`config.mk`:
```
export PLATFORM = asap7
export DESIGN_NAME = hub75_capture_flat
export DESIGN_NICKNAME = d
export VERILOG_FILES = /design/src/rtl/hub75_capture_if.sv /design/src/rtl/hub75_capture.sv /design/src/flat_wrapper.sv
export SDC_FILE = /design/constraint.sdc
export NUM_CORES = 1
export LEC_CHECK = 0
export BUFFER_PORTS_ARGS = -buffer_cell BUFx2_ASAP7_75t_R
export CELL_PAD_IN_SITES_DETAIL_PLACEMENT = 1
export CELL_PAD_IN_SITES_GLOBAL_PLACEMENT = 2
export CORE_MARGIN = 1.5
export CORE_UTILIZATION = 40
export CORNER = WC
export DETAILED_ROUTE_END_ITERATION = 8
export PLACE_DENSITY_LB_ADDON = 0.1
export REMOVE_ABC_BUFFERS = 1
export SYNTH_ARGS = -nofsm -noshare
export SYNTH_HDL_FRONTEND = slang
export SYNTH_SLANG_ARGS = --single-unit
```
`constraint.sdc`:
```
# times in ps, capacitances in fF
create_clock -name i_clk -period 610 [get_ports i_clk]
set_clock_uncertainty 10 [all_clocks]
set_input_delay 61 -clock i_clk [delete_from_list [all_inputs] [get_ports i_clk]]
set_output_delay 61 -clock i_clk [all_outputs]
set_load 5 [all_outputs]
```
`src/rtl/hub75_capture_if.sv`:
```
// HUB75 panel bus bundle: the controller drives it as master, the capture
// block observes it as slave.
interface hub75_capture_if #(
    parameter int ROW_BITS = 4
);
    logic                m_clk;
    logic                m_oe;
    logic                m_latch;
    logic [ROW_BITS-1:0] m_row_sel;
    logic [2:0]          m_color1;
    logic [2:0]          m_color2;

    modport master (output m_clk, m_oe, m_latch, m_row_sel, m_color1, m_color2);
    modport slave  (input  m_clk, m_oe, m_latch, m_row_sel, m_color1, m_color2);
endinterface

```
`src/rtl/hub75_capture.sv`:
```
// HUB75 panel-side receiver: rebuilds each latched line and drains it into a
// {row, col} capture RAM. Optional OE low-time meter under HUB75_OE_MEASURE_EN.
//
// state   | meaning
// S_IDLE  | waiting for a latch edge to commit the shifted line
// S_DRAIN | writing hold_buf to the capture RAM, one column per cycle
module hub75_capture #(
    parameter int MATRIX_COLS = 64,
    parameter int ROW_BITS    = 4,
    parameter int COL_BITS    = 6,
    parameter int SYNC_STAGES = 2
) (
    input  logic                         i_clk,
    input  logic                         rst_n,
    hub75_capture_if.slave               hub,
    input  logic                         i_clr_err,
    output logic                         o_wr_en,
    output logic [ROW_BITS+COL_BITS-1:0] o_wr_addr,
    output logic [5:0]                   o_wr_data,
    output logic                         o_line_done,
    output logic                         o_busy,
    output logic                         o_len_err,
    output logic                         o_overrun,
`ifdef HUB75_OE_MEASURE_EN
    output logic [15:0]                  o_oe_width,
    output logic                         o_oe_valid,
`endif
    output logic [15:0]                  o_line_cnt
);

    localparam int                  SW      = ROW_BITS + 9;
    localparam logic [COL_BITS:0]   COLS_W  = (COL_BITS+1)'(MATRIX_COLS);
    localparam logic [COL_BITS-1:0] COL_MAX = COL_BITS'(MATRIX_COLS - 1);

    typedef enum logic {S_IDLE, S_DRAIN} state_t;

    state_t state_q, state_d;
    logic [COL_BITS-1:0] drain_col_q, drain_col_d;

    logic [SW-1:0] sync_q [SYNC_STAGES];
    logic [SW-1:0] sync_d [SYNC_STAGES];
    logic [2:0]    edge_prev_q, edge_prev_d;
    logic [SW-1:0] s_last;

    logic [5:0]          s_pix;
    logic [ROW_BITS-1:0] s_row;
    logic                s_mclk, s_latch, s_oe;
    logic                clk_rise, latch_rise, oe_rise, commit, len_bad;

    logic [COL_BITS:0]   col_cnt_q, col_cnt_d;
    logic                ovl_q, ovl_d;
    logic [5:0]          shift_buf_q [MATRIX_COLS];
    logic [5:0]          shift_buf_d [MATRIX_COLS];
    logic [5:0]          hold_buf_q  [MATRIX_COLS];
    logic [5:0]          hold_buf_d  [MATRIX_COLS];
    logic [ROW_BITS-1:0] row_q, row_d;
    logic [15:0]         line_cnt_q, line_cnt_d;
    logic                len_err_q, len_err_d;
    logic                overrun_q, overrun_d;

    logic                         wr_en_q, wr_en_d;
    logic [ROW_BITS+COL_BITS-1:0] wr_addr_q, wr_addr_d;
    logic [5:0]                   wr_data_q, wr_data_d;
    logic                         line_done_q, line_done_d;
    logic                         busy_q, busy_d;

    // Sync bundle layout: {oe, latch, clk, row, color2, color1}
    always_comb begin
        sync_d[0] = {hub.m_oe, hub.m_latch, hub.m_clk, hub.m_row_sel, hub.m_color2, hub.m_color1};
        for (int i = 1; i < SYNC_STAGES; i++) sync_d[i] = sync_q[i-1];
        s_last      = sync_q[SYNC_STAGES-1];
        edge_prev_d = s_last[SW-1 -: 3];
    end

    assign s_pix      = s_last[5:0];
    assign s_row      = s_last[6 +: ROW_BITS];
    assign s_mclk     = s_last[ROW_BITS+6];
    assign s_latch    = s_last[ROW_BITS+7];
    assign s_oe       = s_last[ROW_BITS+8];
    assign clk_rise   = s_mclk  & ~edge_prev_q[0];
    assign latch_rise = s_latch & ~edge_prev_q[1];
    assign oe_rise    = s_oe    & ~edge_prev_q[2];
    assign commit     = latch_rise & (state_q == S_IDLE);
    assign len_bad    = (col_cnt_q != COLS_W) | ovl_q;

    // Latch clears the column first so a coincident shift edge lands in column 0.
    always_comb begin
        col_cnt_d   = col_cnt_q;
        ovl_d       = ovl_q;
        shift_buf_d = shift_buf_q;
        if (latch_rise) begin
            col_cnt_d = '0;
            ovl_d     = 1'b0;
        end
        if (clk_rise) begin
            if (col_cnt_d < COLS_W) begin
                shift_buf_d[col_cnt_d[COL_BITS-1:0]] = s_pix;
                col_cnt_d = col_cnt_d + 1'b1;
            end else begin
                ovl_d = 1'b1;
            end
        end
        hold_buf_d = commit ? shift_buf_q : hold_buf_q;
        row_d      = commit ? s_row : row_q;
        line_cnt_d = commit ? line_cnt_q + 1'b1 : line_cnt_q;
        len_err_d  = (latch_rise & len_bad) ? 1'b1 : (i_clr_err ? 1'b0 : len_err_q);
        overrun_d  = (latch_rise & (state_q == S_DRAIN)) ? 1'b1 : (i_clr_err ? 1'b0 : overrun_q);
    end

    always_ff @(posedge i_clk or negedge rst_n) begin
        if (!rst_n) begin
            for (int i = 0; i < SYNC_STAGES; i++) sync_q[i] <= '0;
            edge_prev_q <= '0;
            col_cnt_q   <= '0;
            ovl_q       <= 1'b0;
            row_q       <= '0;
            line_cnt_q  <= '0;
            len_err_q   <= 1'b0;
            overrun_q   <= 1'b0;
        end else begin
            for (int i = 0; i < SYNC_STAGES; i++) sync_q[i] <= sync_d[i];
            edge_prev_q <= edge_prev_d;
            col_cnt_q   <= col_cnt_d;
            ovl_q       <= ovl_d;
            row_q       <= row_d;
            line_cnt_q  <= line_cnt_d;
            len_err_q   <= len_err_d;
            overrun_q   <= overrun_d;
        end
    end

    always_ff @(posedge i_clk) begin
        shift_buf_q <= shift_buf_d;
        hold_buf_q  <= hold_buf_d;
    end

    always_ff @(posedge i_clk or negedge rst_n) begin
        if (!rst_n) begin
            state_q     <= S_IDLE;
            drain_col_q <= '0;
        end else begin
            state_q     <= state_d;
            drain_col_q <= drain_col_d;
        end
    end

    always_comb begin
        state_d     = state_q;
        drain_col_d = '0;
        case (state_q)
            S_IDLE:  if (latch_rise) state_d = S_DRAIN;
            S_DRAIN: begin
                drain_col_d = drain_col_q + 1'b1;
                if (drain_col_q == COL_MAX) state_d = S_IDLE;
            end
            default: state_d = S_IDLE;
        endcase
    end

    always_comb begin
        wr_en_d     = 1'b0;
        busy_d      = 1'b0;
        wr_addr_d   = wr_addr_q;
        wr_data_d   = wr_data_q;
        line_done_d = wr_en_q && (wr_addr_q[COL_BITS-1:0] == COL_MAX);
        if (state_q == S_DRAIN) begin
            wr_en_d   = 1'b1;
            busy_d    = 1'b1;
            wr_addr_d = {row_q, drain_col_q};
            wr_data_d = hold_buf_q[drain_col_q];
        end
    end

    always_ff @(posedge i_clk or negedge rst_n) begin
        if (!rst_n) begin
            wr_en_q     <= 1'b0;
            wr_addr_q   <= '0;
            wr_data_q   <= '0;
            line_done_q <= 1'b0;
            busy_q      <= 1'b0;
        end else begin
            wr_en_q     <= wr_en_d;
            wr_addr_q   <= wr_addr_d;
            wr_data_q   <= wr_data_d;
            line_done_q <= line_done_d;
            busy_q      <= busy_d;
        end
    end

    assign o_wr_en     = wr_en_q;
    assign o_wr_addr   = wr_addr_q;
    assign o_wr_data   = wr_data_q;
    assign o_line_done = line_done_q;
    assign o_busy      = busy_q;
    assign o_len_err   = len_err_q;
    assign o_overrun   = overrun_q;
    assign o_line_cnt  = line_cnt_q;

`ifdef HUB75_OE_MEASURE_EN
    logic [15:0] oe_cnt_q, oe_cnt_d;
    logic [15:0] oe_width_q, oe_width_d;
    logic        oe_valid_q, oe_valid_d;
    logic        oe_arm_q, oe_arm_d;

    // Armed by a commit; reports once, on the next latch edge or the first OE release.
    always_comb begin
        oe_cnt_d   = oe_cnt_q;
        oe_width_d = oe_width_q;
        oe_valid_d = 1'b0;
        oe_arm_d   = oe_arm_q;
        if (oe_arm_q && (latch_rise || (oe_rise && oe_cnt_q != 16'd0))) begin
            oe_width_d = oe_cnt_q;
            oe_valid_d = 1'b1;
            oe_arm_d   = 1'b0;
        end
        if (commit) begin
            oe_cnt_d = '0;
            oe_arm_d = 1'b1;
        end else if (!s_oe && oe_cnt_q != 16'hFFFF) begin
            oe_cnt_d = oe_cnt_q + 1'b1;
        end
    end

    always_ff @(posedge i_clk or negedge rst_n) begin
        if (!rst_n) begin
            oe_cnt_q   <= '0;
            oe_width_q <= '0;
            oe_valid_q <= 1'b0;
            oe_arm_q   <= 1'b0;
        end else begin
            oe_cnt_q   <= oe_cnt_d;
            oe_width_q <= oe_width_d;
            oe_valid_q <= oe_valid_d;
            oe_arm_q   <= oe_arm_d;
        end
    end

    assign o_oe_width = oe_width_q;
    assign o_oe_valid = oe_valid_q;
`else
    logic oe_unused;
    assign oe_unused = s_oe ^ oe_rise;
`endif

endmodule

```
`src/flat_wrapper.sv`:
```
// flat-port wrapper written by rule: the top's interface ports become plain ports
module hub75_capture_flat 
#(
    parameter int MATRIX_COLS = 64,
    parameter int ROW_BITS    = 4,
    parameter int COL_BITS    = 6,
    parameter int SYNC_STAGES = 2
)
  (i_clk, rst_n, i_clr_err, o_wr_en, o_wr_addr, o_wr_data, o_line_done, o_busy, o_len_err, o_overrun, o_line_cnt, hub_m_clk, hub_m_oe, hub_m_latch, hub_m_row_sel, hub_m_color1, hub_m_color2);
  hub75_capture_if #(.ROW_BITS(ROW_BITS)) hub_i ();
  input  logic i_clk;
  input  logic rst_n;
  input  logic i_clr_err;
  output logic o_wr_en;
  output logic [ROW_BITS+COL_BITS-1:0] o_wr_addr;
  output logic [5:0] o_wr_data;
  output logic o_line_done;
  output logic o_busy;
  output logic o_len_err;
  output logic o_overrun;
  output logic [15:0] o_line_cnt;
  input wire logic [$bits(hub_i.m_clk)-1:0] hub_m_clk;
  input wire logic [$bits(hub_i.m_oe)-1:0] hub_m_oe;
  input wire logic [$bits(hub_i.m_latch)-1:0] hub_m_latch;
  input wire logic [$bits(hub_i.m_row_sel)-1:0] hub_m_row_sel;
  input wire logic [$bits(hub_i.m_color1)-1:0] hub_m_color1;
  input wire logic [$bits(hub_i.m_color2)-1:0] hub_m_color2;
  assign hub_i.m_clk = hub_m_clk;
  assign hub_i.m_oe = hub_m_oe;
  assign hub_i.m_latch = hub_m_latch;
  assign hub_i.m_row_sel = hub_m_row_sel;
  assign hub_i.m_color1 = hub_m_color1;
  assign hub_i.m_color2 = hub_m_color2;
  hub75_capture #(.MATRIX_COLS(MATRIX_COLS), .ROW_BITS(ROW_BITS), .COL_BITS(COL_BITS), .SYNC_STAGES(SYNC_STAGES)) u_core (.i_clk(i_clk), .rst_n(rst_n), .hub(hub_i), .i_clr_err(i_clr_err), .o_wr_en(o_wr_en), .o_wr_addr(o_wr_addr), .o_wr_data(o_wr_data), .o_line_done(o_line_done), .o_busy(o_busy), .o_len_err(o_len_err), .o_overrun(o_overrun), .o_line_cnt(o_line_cnt));
endmodule
```
Word level (Yosys, flattened, before mapping)
Index checks and enable logic that the tools add are counted.
{"block": "totals", "output_inout_bits": 37, "ff_bits": 849, "input_bits": 16}
{"block": "classes", "bitwise_logic": 11, "n_mux": 20, "reduce_logical": 5, "magnitude_cmp": 4, "n_eq_ne": 3, "n_addsub": 3}
{"cell": "$bwmux W384", "n": 1}
{"cell": "$bmux W6 S6", "n": 1}
{"cell": "$demux W6 S6", "n": 1}
{"cell": "$mux W6", "n": 4}
{"cell": "$mux W7", "n": 3}
{"cell": "$add A16 B1 Y16 const B", "n": 1}
{"cell": "$ge A7 B7 Y1 const B", "n": 2}
{"cell": "$not A6 Y7", "n": 2}
{"cell": "$eq A6 B6 Y1 const B", "n": 2}
{"cell": "$mux W1", "n": 9}
{"cell": "$add A7 B1 Y7 const B", "n": 1}
{"cell": "$lt A7 B1 Y1 const B", "n": 1}
{"cell": "$lt A7 B7 Y1 const B", "n": 1}
{"cell": "$ne A7 B7 Y1 const B", "n": 1}
{"cell": "$add A6 B1 Y6 const B", "n": 1}
{"cell": "$and A1 B1 Y1", "n": 5}
{"cell": "$reduce_bool A2 Y1", "n": 2}
{"cell": "$not A1 Y1", "n": 3}
{"cell": "$logic_and A1 B1 Y1", "n": 2}
{"cell": "$pmux W1 S2", "n": 1}
{"cell": "$reduce_and A2 Y1", "n": 1}
{"cell": "$or A1 B1 Y1", "n": 1}

Depth between registers and ports, before layout
Gate-level depths: netlist of the first run.
{"block": "depth", "ltp_word": 9, "mapped_depth": 9}

Worst setup path before layout of the first run
No wires, ideal clock.
{"block": "synth_path", "path_type": "register to register", "startpoint": "reg u_core.line_cnt_q[0] (netlist: u_core.o_line_cnt[0])", "endpoint": "reg u_core.line_cnt_q[15] (netlist: u_core.o_line_cnt[15])", "t_arrival_ps": 527.0, "path_stages_with_launch": 7, "n_path_buf": 0, "setup_ps": 39.8, "period_less_slack_ps": 576.8, "path_slack_ps": 33.2, "cell_sequence": "DFFASRHQNx1 OR3x1 OR5x2 OR5x1 OR4x2 OR5x1 XNOR2x1"}
{"block": "synth_between", "elab_chain_cells": 1}
{"element": "from (decl)", "line_no": "hub75_capture.sv:57", "source": "logic [15:0] line_cnt_q, line_cnt_d;"}
{"element": "from (signal assigned)", "line_no": "hub75_capture.sv:126", "source": "line_cnt_q <= line_cnt_d;"}
{"element": "$add A16 B1 Y16", "line_no": "hub75_capture.sv:105", "source": "line_cnt_d = commit ? line_cnt_q + 1'b1 : line_cnt_q;"}
Every way passes these cells.
A chain may end at the register's enable or synchronous reset.

Worst setup path after layout of the first run
{"block": "layout_path", "startpoint": "reg u_core.drain_col_q[0]", "endpoint": "reg u_core.wr_data_q[3] (netlist: u_core.o_wr_data[3])"}
{"block": "layout_between", "elab_chain_cells": 4}
{"element": "from (decl)", "line_no": "hub75_capture.sv:38", "source": "logic [COL_BITS-1:0] drain_col_q, drain_col_d;"}
{"element": "from (signal assigned)", "line_no": "hub75_capture.sv:143", "source": "drain_col_q <= drain_col_d;"}
{"element": "$not A6 Y7 (not written as such)", "line_no": "hub75_capture.sv:170", "source": "wr_data_d = hold_buf_q[drain_col_q];"}
{"element": "$bmux W6 S6", "line_no": "hub75_capture.sv:170"}
{"element": "$mux W6 (not written as such) (2 in series)", "line_no": "hub75_capture.sv:170"}
{"element": "to (signal assigned)", "line_no": "hub75_capture.sv:184", "source": "wr_data_q <= wr_data_d;"}
{"element": "to (decl)", "line_no": "hub75_capture.sv:63", "source": "logic [5:0] wr_data_q, wr_data_d;"}
Every way passes these cells. The select of a mux whose other input is x is not followed.

==> results of run 1 <==
==> worst max-delay path, delay by kind of cell, from the launching register on <==
family / cells / cell delay, ps
AO/OA/AOI/OAI: 4 / 264
buffers and inverters: 2 / 124
flip-flops: 1 / 133
==> placed cells by master (no fill, tap or decap), drive strengths merged, types with 8 or more instances in the layout <==
cell type,Yosys,final
AND2,444,444
AND3,354,354
AND4,25,25
AO21,74,74
AO22,8,8
AO221,49,49
AO32,11,11
AOI21,686,686
AOI211,13,13
AOI22,17,17
AOI221,28,28
BUF,288,350
DFFASRHQN,81,81
DFFHQN,768,768
INV,112,128
NAND2,176,176
OA21,114,114
OA211,37,37
OAI21,11,11
OR2,36,36
OR3,45,45
OR4,18,18
TIEHI,1,81
XNOR2,14,14
==> cell type report <==
cell class                 count  area share (%)
timing repair buffer         274           4.332
sequential                   849           46.65
tap                          328           1.752
clock buffer                  76           3.582
multi-input combinational   2194           41.79
inverter                     112          0.9162
clock inverter                17          0.3259
tie                           81          0.6491
==> routing by layer <==
metal | vias up | routed length (um) | share of wire (%) | GRT usage, %
M1 | 11970 | - | - | -
M2 | 18500 | 5228 | 43 | 23.45
M3 | 1024 | 6296 | 51 | 21.08
M4 | 137 | 586 | 4.8 | 1.476
M5 | 0 | 161 | 1.3 | 1.100
M6 | 0 | 0 | 0 | 0
M7 | - | 0 | 0 | 0
==> timing repair <==
action / CTS / global route
endpoints found under the hold margin: 58 / 0
hold buffers: 70 / 0
setup endpoints to repair: 0 / 5
setup buffers: 0 / 1
==> logic make-up (layout without fill, tap and decap cells) <==
logic type                count (synthesis)  in the layout
and+or+nand+nor                        1118           1118
xor gates and xnor gates                 14             14
DFF                                     849            849
AOI/OAI and AO/OA                      1062           1062
buffers and inverters                   400            479
other                                     1             81
==> worst max-delay path by stage <==
stage	slack, ps	end	cells past startpoint
2_1_floorplan	-2668	u_core.o_line_cnt[3]	4
3_3_place_gp	24	u_core.o_wr_data[3]	8
3_5_place_dp	23	u_core.o_wr_data[3]	8
4_1_cts	8	u_core.o_wr_data[3]	8
5_1_grt	0.4	u_core.o_wr_data[3]	6
6_report	14	u_core.o_wr_data[3]	6
==> power breakdown <==
| group | switching [mW] | internal [mW] |
|---|---|---|
| clock network | 0.469 | 0.537 |
| registers | 0.0501 | 1.39 |
| logic | 0.424 | 0.277 |
| total | 0.943 | 2.20 |
==> state kept, by name, summed over array words and instances, names as in the netlist, 2 cells and up <==
register	count
u_core.edge_prev_q	2
u_core.shift_buf_q	384
u_core.s_last	12
u_core.o_line_cnt	16
u_core.o_wr_data	6
u_core.o_wr_addr	10
u_core.hold_buf_q	384
u_core.row_q	4
u_core.col_cnt_q	7
u_core.sync_d	12
u_core.drain_col_q	6
==> metrics by stage <==
step / cells / hold slack [ps] / utilization [%]
after floorplan: 3236 / 22.75 / -
after global placement: 3767 / 57.76 / 41.18
after global routing: 3931 / 1.460 / 43.30
final: 3931 / 14.09 / 43.30
after CTS: 3930 / 2.824 / 43.28
after detailed placement: 3767 / 57.92 / 41.18
==> flow_summary_export.csv, run 1 <==
group,metric,value,unit
power,leakagePower,7024,nW
timing,worst_pin_slew,287.0,ps
floorplan,die_x,38.66,um
setup_path,cp_data_required_time,714,ps
routing,drt-pass1-iter-count,5,
setup_path,crit_slowest_cell,"DFFASRHQNx1",
placement,placed_area,519.1,um2
finish,final_cell_area,545.9,um2
logic_synthesis,yosys.area.top_type_share,44.03,%
setup_path,reg2reg_from,"u_core.drain_col_q[0]",
setup_path,critPathLaunch,"u_core.drain_col_q[0]",
routing,drt_iter0_drc,545,
clocking,ctsHtreeMaxLevel,2,
logic_synthesis,ys_warn_count,1,
clocking,clkSinkCount,849,
clocking,cts_tree,"built",
routing,wl,12270,um
floorplan,start_util,40.35,%
logic_synthesis,synth_compound_area_share,24.88,%
setup_path,endpoint_kind,"flop",
timing,fin_ws,14.22,ps
grt,grt_pass1_wl,18160,um
grt,grt-ovfl-total,0,
logic_synthesis,syn_area_per_cell,0.1477,um2
clocking,cts_made_buffers,50,
floorplan,std_cell_rows,131,
logic_synthesis,synthFlopType,"DFFHQNx1",
floorplan,core_area,1261,um2
finish,seq_area,254.7,um2
timing,finalHoldViolCount,0,
routing,avgViaCountPerCell,8.045,
routing,wl_per_cell,3.122,um
placement,place.gp.congestion,0.5589,
finish,fin_nets,3578,
logic_synthesis,synth-simple-area-share,19.50,%
logic_synthesis,synthArstFlopShare,9.541,%
floorplan,pin_count,53,
grt,grt_start_max_net_pins,74,
timing,fmax,1678,MHz
logic_synthesis,synth-seq-area-share,50.06,%
setup_path,cpMostUsedCell,"AO221x1",
placement,dp_hpwl,8443,um
finish,area_delta_synth_final,7.312,%
setup_path,cp_max_fo,39,
hold_path,hold_depth,6,
setup_path,critPathArrivalTime,700,ps
logic_synthesis,yosysTopAreaCell,"DFFHQNx1",
timing,fin_crit,595.8,ps
hold_path,whs_endpoint,"u_core.o_overrun",
logic_synthesis,syn_inst,3444,
logic_synthesis,synth_area,508.7,um2
setup_path,critPathKind,"flop to flop",
logic_synthesis,synth-adder-area-share,0,%
timing,drv_slew,0,
timing,rsz0062_at_grt,"false",
placement,numPortBuffers,51,
clocking,cts_root_buf,"BUFx8",
logic_synthesis,yosys.cell_count.top_type,"DFFHQNx1",
setup_path,r2r_end,"u_core.o_wr_data[3]",
hold_path,hp-class,"primary input to flop",
setup_path,cpPeakStageDelay,133,ps
clocking,cts_buffer_depth,3,
finish,multi_input_area,228.1,um2
logic_synthesis,synthXorXnorAreaFrac,0.4471,%
timing,relSlewSlack,10.32,%
setup_path,cp_cell_sequence,"BUFx4, OA211x2, INVx1, AO221x1, AO32x1, AO221x1",
setup_path,worstRegToRegCells,6,
routing,vias,31620,
hold_path,hp-start,"i_clr_err",
floorplan,die_area,1495,um2
finish,drive_gt1_share,28.62,%
power,power_per_cell_area,5780,nW/um2
setup_path,cp-start-kind,"flop",
logic_synthesis,synth_comb_area_leader,"compound AO/OA/AOI/OAI gates",
floorplan,fp.dieH,38.66,um
clocking,clkLatencyLatePin,158,ps
grt,grt_pass1_vias,29550,
finish,fillers,7073,
setup_path,rrSetupSlack,14,ps
finish,insertedDiodeCount,0,
timing,setup_viol,0,
logic_synthesis,ys_ff_latch,849,
logic_synthesis,synthTopCellsByArea,"DFFHQNx1 44%, AOI21x1 16%, AND2x2 7.6%",
timing,period_share,97.67,%
logic_synthesis,synth_common_cells,"768 x DFFHQNx1, 686 x AOI21x1, 444 x AND2x2, 354 x AND3x1, 287 x BUFx2",
placement,dp_slack,23.09,ps
power,ir_worst_vdd,2.695,mV
routing,drtAntennaViolNets,0,
clocking,cts.clk_slew.worst_paths,24,ps
grt,track_usage,9.761,%
power,power,3.155,mW
run_status,outcome,"completed",
logic_synthesis,synth_cell_type_count,38,
flow_run,drv_cap,0,
routing,drcViolationCount,0,
timing,fin_setup_tns,0,ps
(Power assumes the default switching activity.)
==> run 2: changes to the inputs <==
Clock period 610 ps to 590 ps, I/O delays scaled along.
==> flow_summary_export.csv, run 2 (synthesis results as in run 1) <==
group,metric,value,unit
run_status,outcome,"completed",
floorplan,core_area,1261,um2
timing,rsz0062_at_grt,"false",
setup_path,cp_data_required_time,696,ps
setup_path,worstRegToRegCells,6,
placement,place.gp.congestion,0.5621,
placement,dp_slack,16.46,ps
setup_path,cp-start-kind,"flop",
power,combPwrFrac,22.3,%
floorplan,std_cell_rows,131,
grt,grt_util_m4,1.389,%
grt,gr-usage-m2,24.16,%
power,seqPwrFrac,44.8,%
setup_path,critPathArrivalTime,677,ps
power,power,3.327,mW
floorplan,start_util,40.35,%
routing,wl_per_cell,3.126,um
finish,area_delta_synth_final,8.267,%
power,internal-power,2.335,mW
setup_path,critPathCapture,"u_core.o_line_cnt[15]",
power,p_sw,0.9843,mW
setup_path,critPathKind,"flop to flop",
clocking,clkLatencyLatePin,153,ps
finish,stdcell_count,3968,
timing,fin_crit,570.7,ps
timing,fin_ws,19.31,ps
power,leakagePower,7148,nW
timing,fmax,1752,MHz
finish,fin_nets,3615,
routing,drcViolationCount,0,
timing,period_share,96.73,%
power,ir_worst_vdd,2.476,mV
routing,drt_iter0_drc,613,
clocking,ctsHtreeMaxLevel,2,
grt,grt_pass1_vias,30080,
clocking,cts.clk_slew.worst_paths,23,ps
placement,place_inst,3806,
finish,mostFrequentLayoutCells,"768 x DFFHQNx1, 686 x AOI21x1, 444 x AND2x2",
clocking,cts_buffer_depth,3,
floorplan,fp.dieH,38.66,um
setup_path,r2r_end,"u_core.o_line_cnt[15]",
routing,vias,32140,
finish,insertedDiodeCount,0,
clocking,cts_made_buffers,49,
placement,numPortBuffers,51,
finish,drive_gt1_share,29.37,%
power,power_frac_clock,32.9,%
placement,dp_hpwl,8612,um
timing,worst_pin_slew,241.0,ps
routing,avgViaCountPerCell,8.099,
setup_path,endpoint_kind,"flop",
grt,grt_start_max_net_pins,61,
grt,grt-ovfl-total,0,
timing,drv_slew,0,
grt,top_usage_layer,"M2",
floorplan,pin_count,53,
finish,final_common_cell,"DFFHQNx1",
routing,drtAntennaViolNets,0,
power,power_per_cell_area,6041,nW/um2
routing,wl,12400,um
floorplan,die_x,38.66,um
grt,track_usage,9.864,%
floorplan,die_area,1495,um2
clocking,cts_setup_buffers,0,
grt,grt_pass1_wl,18310,um
setup_path,cp_max_fo,6,
timing,relSlewSlack,24.69,%
flow_run,drv_cap,0,
setup_path,critPathLaunch,"u_core.o_line_cnt[2]",
clocking,clkSinkCount,849,
setup_path,rrSetupSlack,19,ps
clocking,cts_root_buf,"BUFx8",
timing,setup_viol,0,
routing,drt-pass1-iter-count,5,
hold_path,hp-class,"primary input to asynchronous set/reset pin",
clocking,cts_tree,"built",
grt,grt_util_m3,20.86,%
power,swShare,29.59,%
timing,finalHoldViolCount,0,
setup_path,reg2reg_from,"u_core.o_line_cnt[2]",
run 2: layer usage:
| layer | wire length (um) | up-vias |
|---|---|---|
| M7 | 0 | - |
| M3 | 6219 | 1132 |
| M1 | - | 12040 |
| M4 | 687 | 137 |
| M6 | 0 | 0 |
| M5 | 208 | 0 |
| M2 | 5289 | 18820 |
run 2: worst max-delay path, stage by stage, from the launching register on:
cell and delay [ps]:
DFFASRHQNx1 96, OR3x1 54, OR5x2 93, OR5x1 89, OR4x2 85, OR5x1 85, XNOR2x1 21
run 2: per-stage QoR:
step / instance area [um2] / hold slack (ps) / util, % / TNS, ps
after CTS: 550.6 / 8.087 / 43.68 / 0
after global routing: 550.7 / 8.531 / 43.69 / 0
after detailed placement: 522.8 / 56.01 / 41.47 / 0
final: 550.7 / 10.75 / 43.69 / 0
after global placement: 522.8 / 55.82 / 41.47 / 0
after floorplan: 491.1 / 20.75 / - / -834231
run 2: layout make-up:
| class | count | area, um2 |
|---|---|---|
| tie cells | 81 | 3.543 |
| flip-flops and latches | 849 | 254.7 |
| fillers | 7153 | 709.9 |
| clock inverters | 16 | 1.575 |
| multi-input cells | 2194 | 228.1 |
| clock buffers | 76 | 21.17 |
| repair buffers | 312 | 27.08 |
| well taps | 328 | 9.564 |
| inverters | 112 | 5.016 |
run 2: power groups by stage:
| stage | combinational, mW | clock (mW) | sequential (mW) |
|---|---|---|---|
| final | 0.742 | 1.09 | 1.49 |
| after floorplan | 0.475 | 0 | 1.58 |
| after CTS | 0.745 | 1.11 | 1.49 |
| after detailed placement | 0.737 | 0 | 1.54 |
| after global placement | 0.731 | 0 | 1.53 |
| after global routing | 0.773 | 1.15 | 1.49 |
run 2: worst min-delay path by stage:
stage / start / endpoint / cells after the start
floorplan: rst_n / u_core.col_cnt_q[0] / 0
global placement: hub_m_row_sel[2] / u_core.sync_d[8] / 1
detailed placement: hub_m_row_sel[1] / u_core.sync_d[7] / 1
CTS: rst_n / u_core.o_line_cnt[2] / 5
global route: rst_n / u_core.o_line_cnt[2] / 5
finish: rst_n / u_core.o_line_cnt[2] / 5
run 2: what timing repair did:
| item | CTS | global route |
|---|---|---|
| endpoints found under the setup margin | 0 | 20 |
| hold endpoints to repair | 69 | 0 |
| resized for setup | 0 | 2 |
| hold buffers | 70 | 0 |
==> run 3: changes to the inputs <==
Settings changed: CORE_ASPECT_RATIO set to 1.75, CTS_CLUSTER_DIAMETER set to 40.
==> flow_summary_export.csv, run 3 (synthesis results as in run 1) <==
group,metric,value,unit
timing,fmax,1737,MHz
clocking,cts_setup_buffers,0,
finish,area_delta_synth_final,9.032,%
setup_path,critPathArrivalTime,652,ps
routing,vias,31410,
timing,rsz0062_at_grt,"false",
placement,numPortBuffers,51,
power,combPwrFrac,21.9,%
setup_path,rrSetupSlack,14,ps
finish,fin_nets,3604,
timing,drv_slew,0,
floorplan,core_area,1263,um2
power,swShare,28.64,%
power,internal-power,2.411,mW
finish,final_common_cell,"DFFHQNx1",
power,p_sw,0.9703,mW
grt,grt_pass1_wl,18630,um
clocking,clkSinkCount,849,
clocking,clkLatencyLatePin,121,ps
hold_path,hp-class,"primary input to flop",
finish,mostFrequentLayoutCells,"768 x DFFHQNx1, 686 x AOI21x1, 444 x AND2x2",
routing,avgViaCountPerCell,7.739,
finish,final_cell_area,554.6,um2
routing,drt-pass1-iter-count,4,
floorplan,fp.dieH,50.17,um
clocking,cts_tree,"built",
grt,grt_pass1_vias,30390,
setup_path,endpoint_kind,"flop",
timing,fin_setup_tns,0,ps
hold_path,hold_depth,5,
routing,wl_m2,4536,um
routing,m3WireLength,7390,um
clocking,cts.clk_slew.worst_paths,24,ps
power,ir_worst_vdd,4.541,mV
power,leakagePower,7183,nW
finish,insertedDiodeCount,0,
routing,wl,12700,um
floorplan,pin_count,53,
timing,finalHoldViolCount,0,
power,seqPwrFrac,44.0,%
floorplan,die_area,1503,um2
finish,stdcell_count,4058,
timing,setup_viol,0,
power,power_frac_clock,34.1,%
timing,worst_pin_slew,255.7,ps
setup_path,cp_max_fo,6,
power,power_per_cell_area,6110,nW/um2
setup_path,worstRegToRegCells,6,
routing,drtAntennaViolNets,0,
setup_path,critPathKind,"flop to flop",
routing,topRoutingLayerUsed,"M5",
floorplan,std_cell_rows,174,
placement,placed_area,525.9,um2
setup_path,cp-start-kind,"flop",
timing,relSlewSlack,20.10,%
routing,drt_iter0_drc,450,
floorplan,die_x,29.96,um
floorplan,start_util,40.26,%
routing,drcViolationCount,0,
placement,dp_slack,8.525,ps
routing,dr_wl_m4,523,um
placement,dp_hpwl,9100,um
clocking,cts_made_buffers,44,
finish,drive_gt1_share,29.02,%
flow_run,drv_cap,0,
finish,finalCoreUtilization,43.90,%
clocking,cts_root_buf,"BUFx16f",
timing,fin_crit,575.7,ps
timing,fin_ws,14.31,ps
grt,grt_start_max_net_pins,64,
setup_path,cp_data_required_time,667,ps
grt,grt-ovfl-total,0,
clocking,ctsHtreeMaxLevel,2,
run_status,outcome,"completed",
placement,place_inst,3923,
timing,period_share,97.57,%
clocking,cts_buffer_depth,3,
routing,wl_per_cell,3.128,um
grt,track_usage,9.994,%
placement,place.gp.congestion,0.5967,
==> run 3: critical path: stages, from the launching register on <==
cell and delay, ps:
DFFASRHQNx1 95, OR3x1 57, OR5x2 91, OR5x1 88
OR4x2 90, OR5x1 86, XNOR2x1 24
==> run 3: final timing paths <==
check | end | start
worst max-delay path | u_core.o_line_cnt[15] | u_core.o_line_cnt[1]
worst min-delay path | u_core.o_len_err | i_clr_err
worst max register to register | u_core.o_line_cnt[15] | u_core.o_line_cnt[1]
worst min register to register | u_core.s_last[1] | u_core.sync_d[1]
max in group asynchronous | u_core.o_wr_addr[7] | rst_n
min in group asynchronous | u_core.o_line_cnt[12] | rst_n
==> run 3: power by group through the flow <==
stage                     clock network (mW)  logic (mW)  registers (mW)
after floorplan                            0       0.475            1.58
after CTS                               1.17       0.745            1.49
after global routing                    1.21       0.772            1.49
after global placement                     0       0.734            1.53
after detailed placement                   0       0.738            1.53
final                                   1.16       0.743            1.49
==> run 3: area by class of cell <==
| type | instances | area (um2) |
|---|---|---|
| Clock buffer | 61 | 22.32 |
| Clock inverter | 19 | 2.158 |
| Fill cell | 7127 | 708.8 |
| Inverter | 112 | 5.016 |
| Multi-Input combinational cell | 2194 | 228.1 |
| Sequential cell | 849 | 254.7 |
| Tap cell | 436 | 12.71 |
| Tie cell | 81 | 3.543 |
| Timing Repair Buffer | 306 | 26.08 |
==> run 3: layer usage <==
metal  vias up  track usage [%]
M1       12010                -
M2       18400            20.26
M3         893            24.62
M4         103            1.057
M5           0            1.564
M6           0                0
M7           -                0
==> run 3: what timing repair did <==
action | CTS | global route
hold buffers | 55 | 0
setup endpoints to repair | 0 | 55
endpoints found under the hold margin | 70 | 0
==> run 3: metrics by stage <==
stage | total power, mW | hold slack (ps)
final | 3.388 | 18.48
after global placement | 2.266 | 55.85
after CTS | 3.405 | 6.401
after floorplan | 2.051 | 20.75
after detailed placement | 2.271 | 55.94
after global routing | 3.472 | 13.07
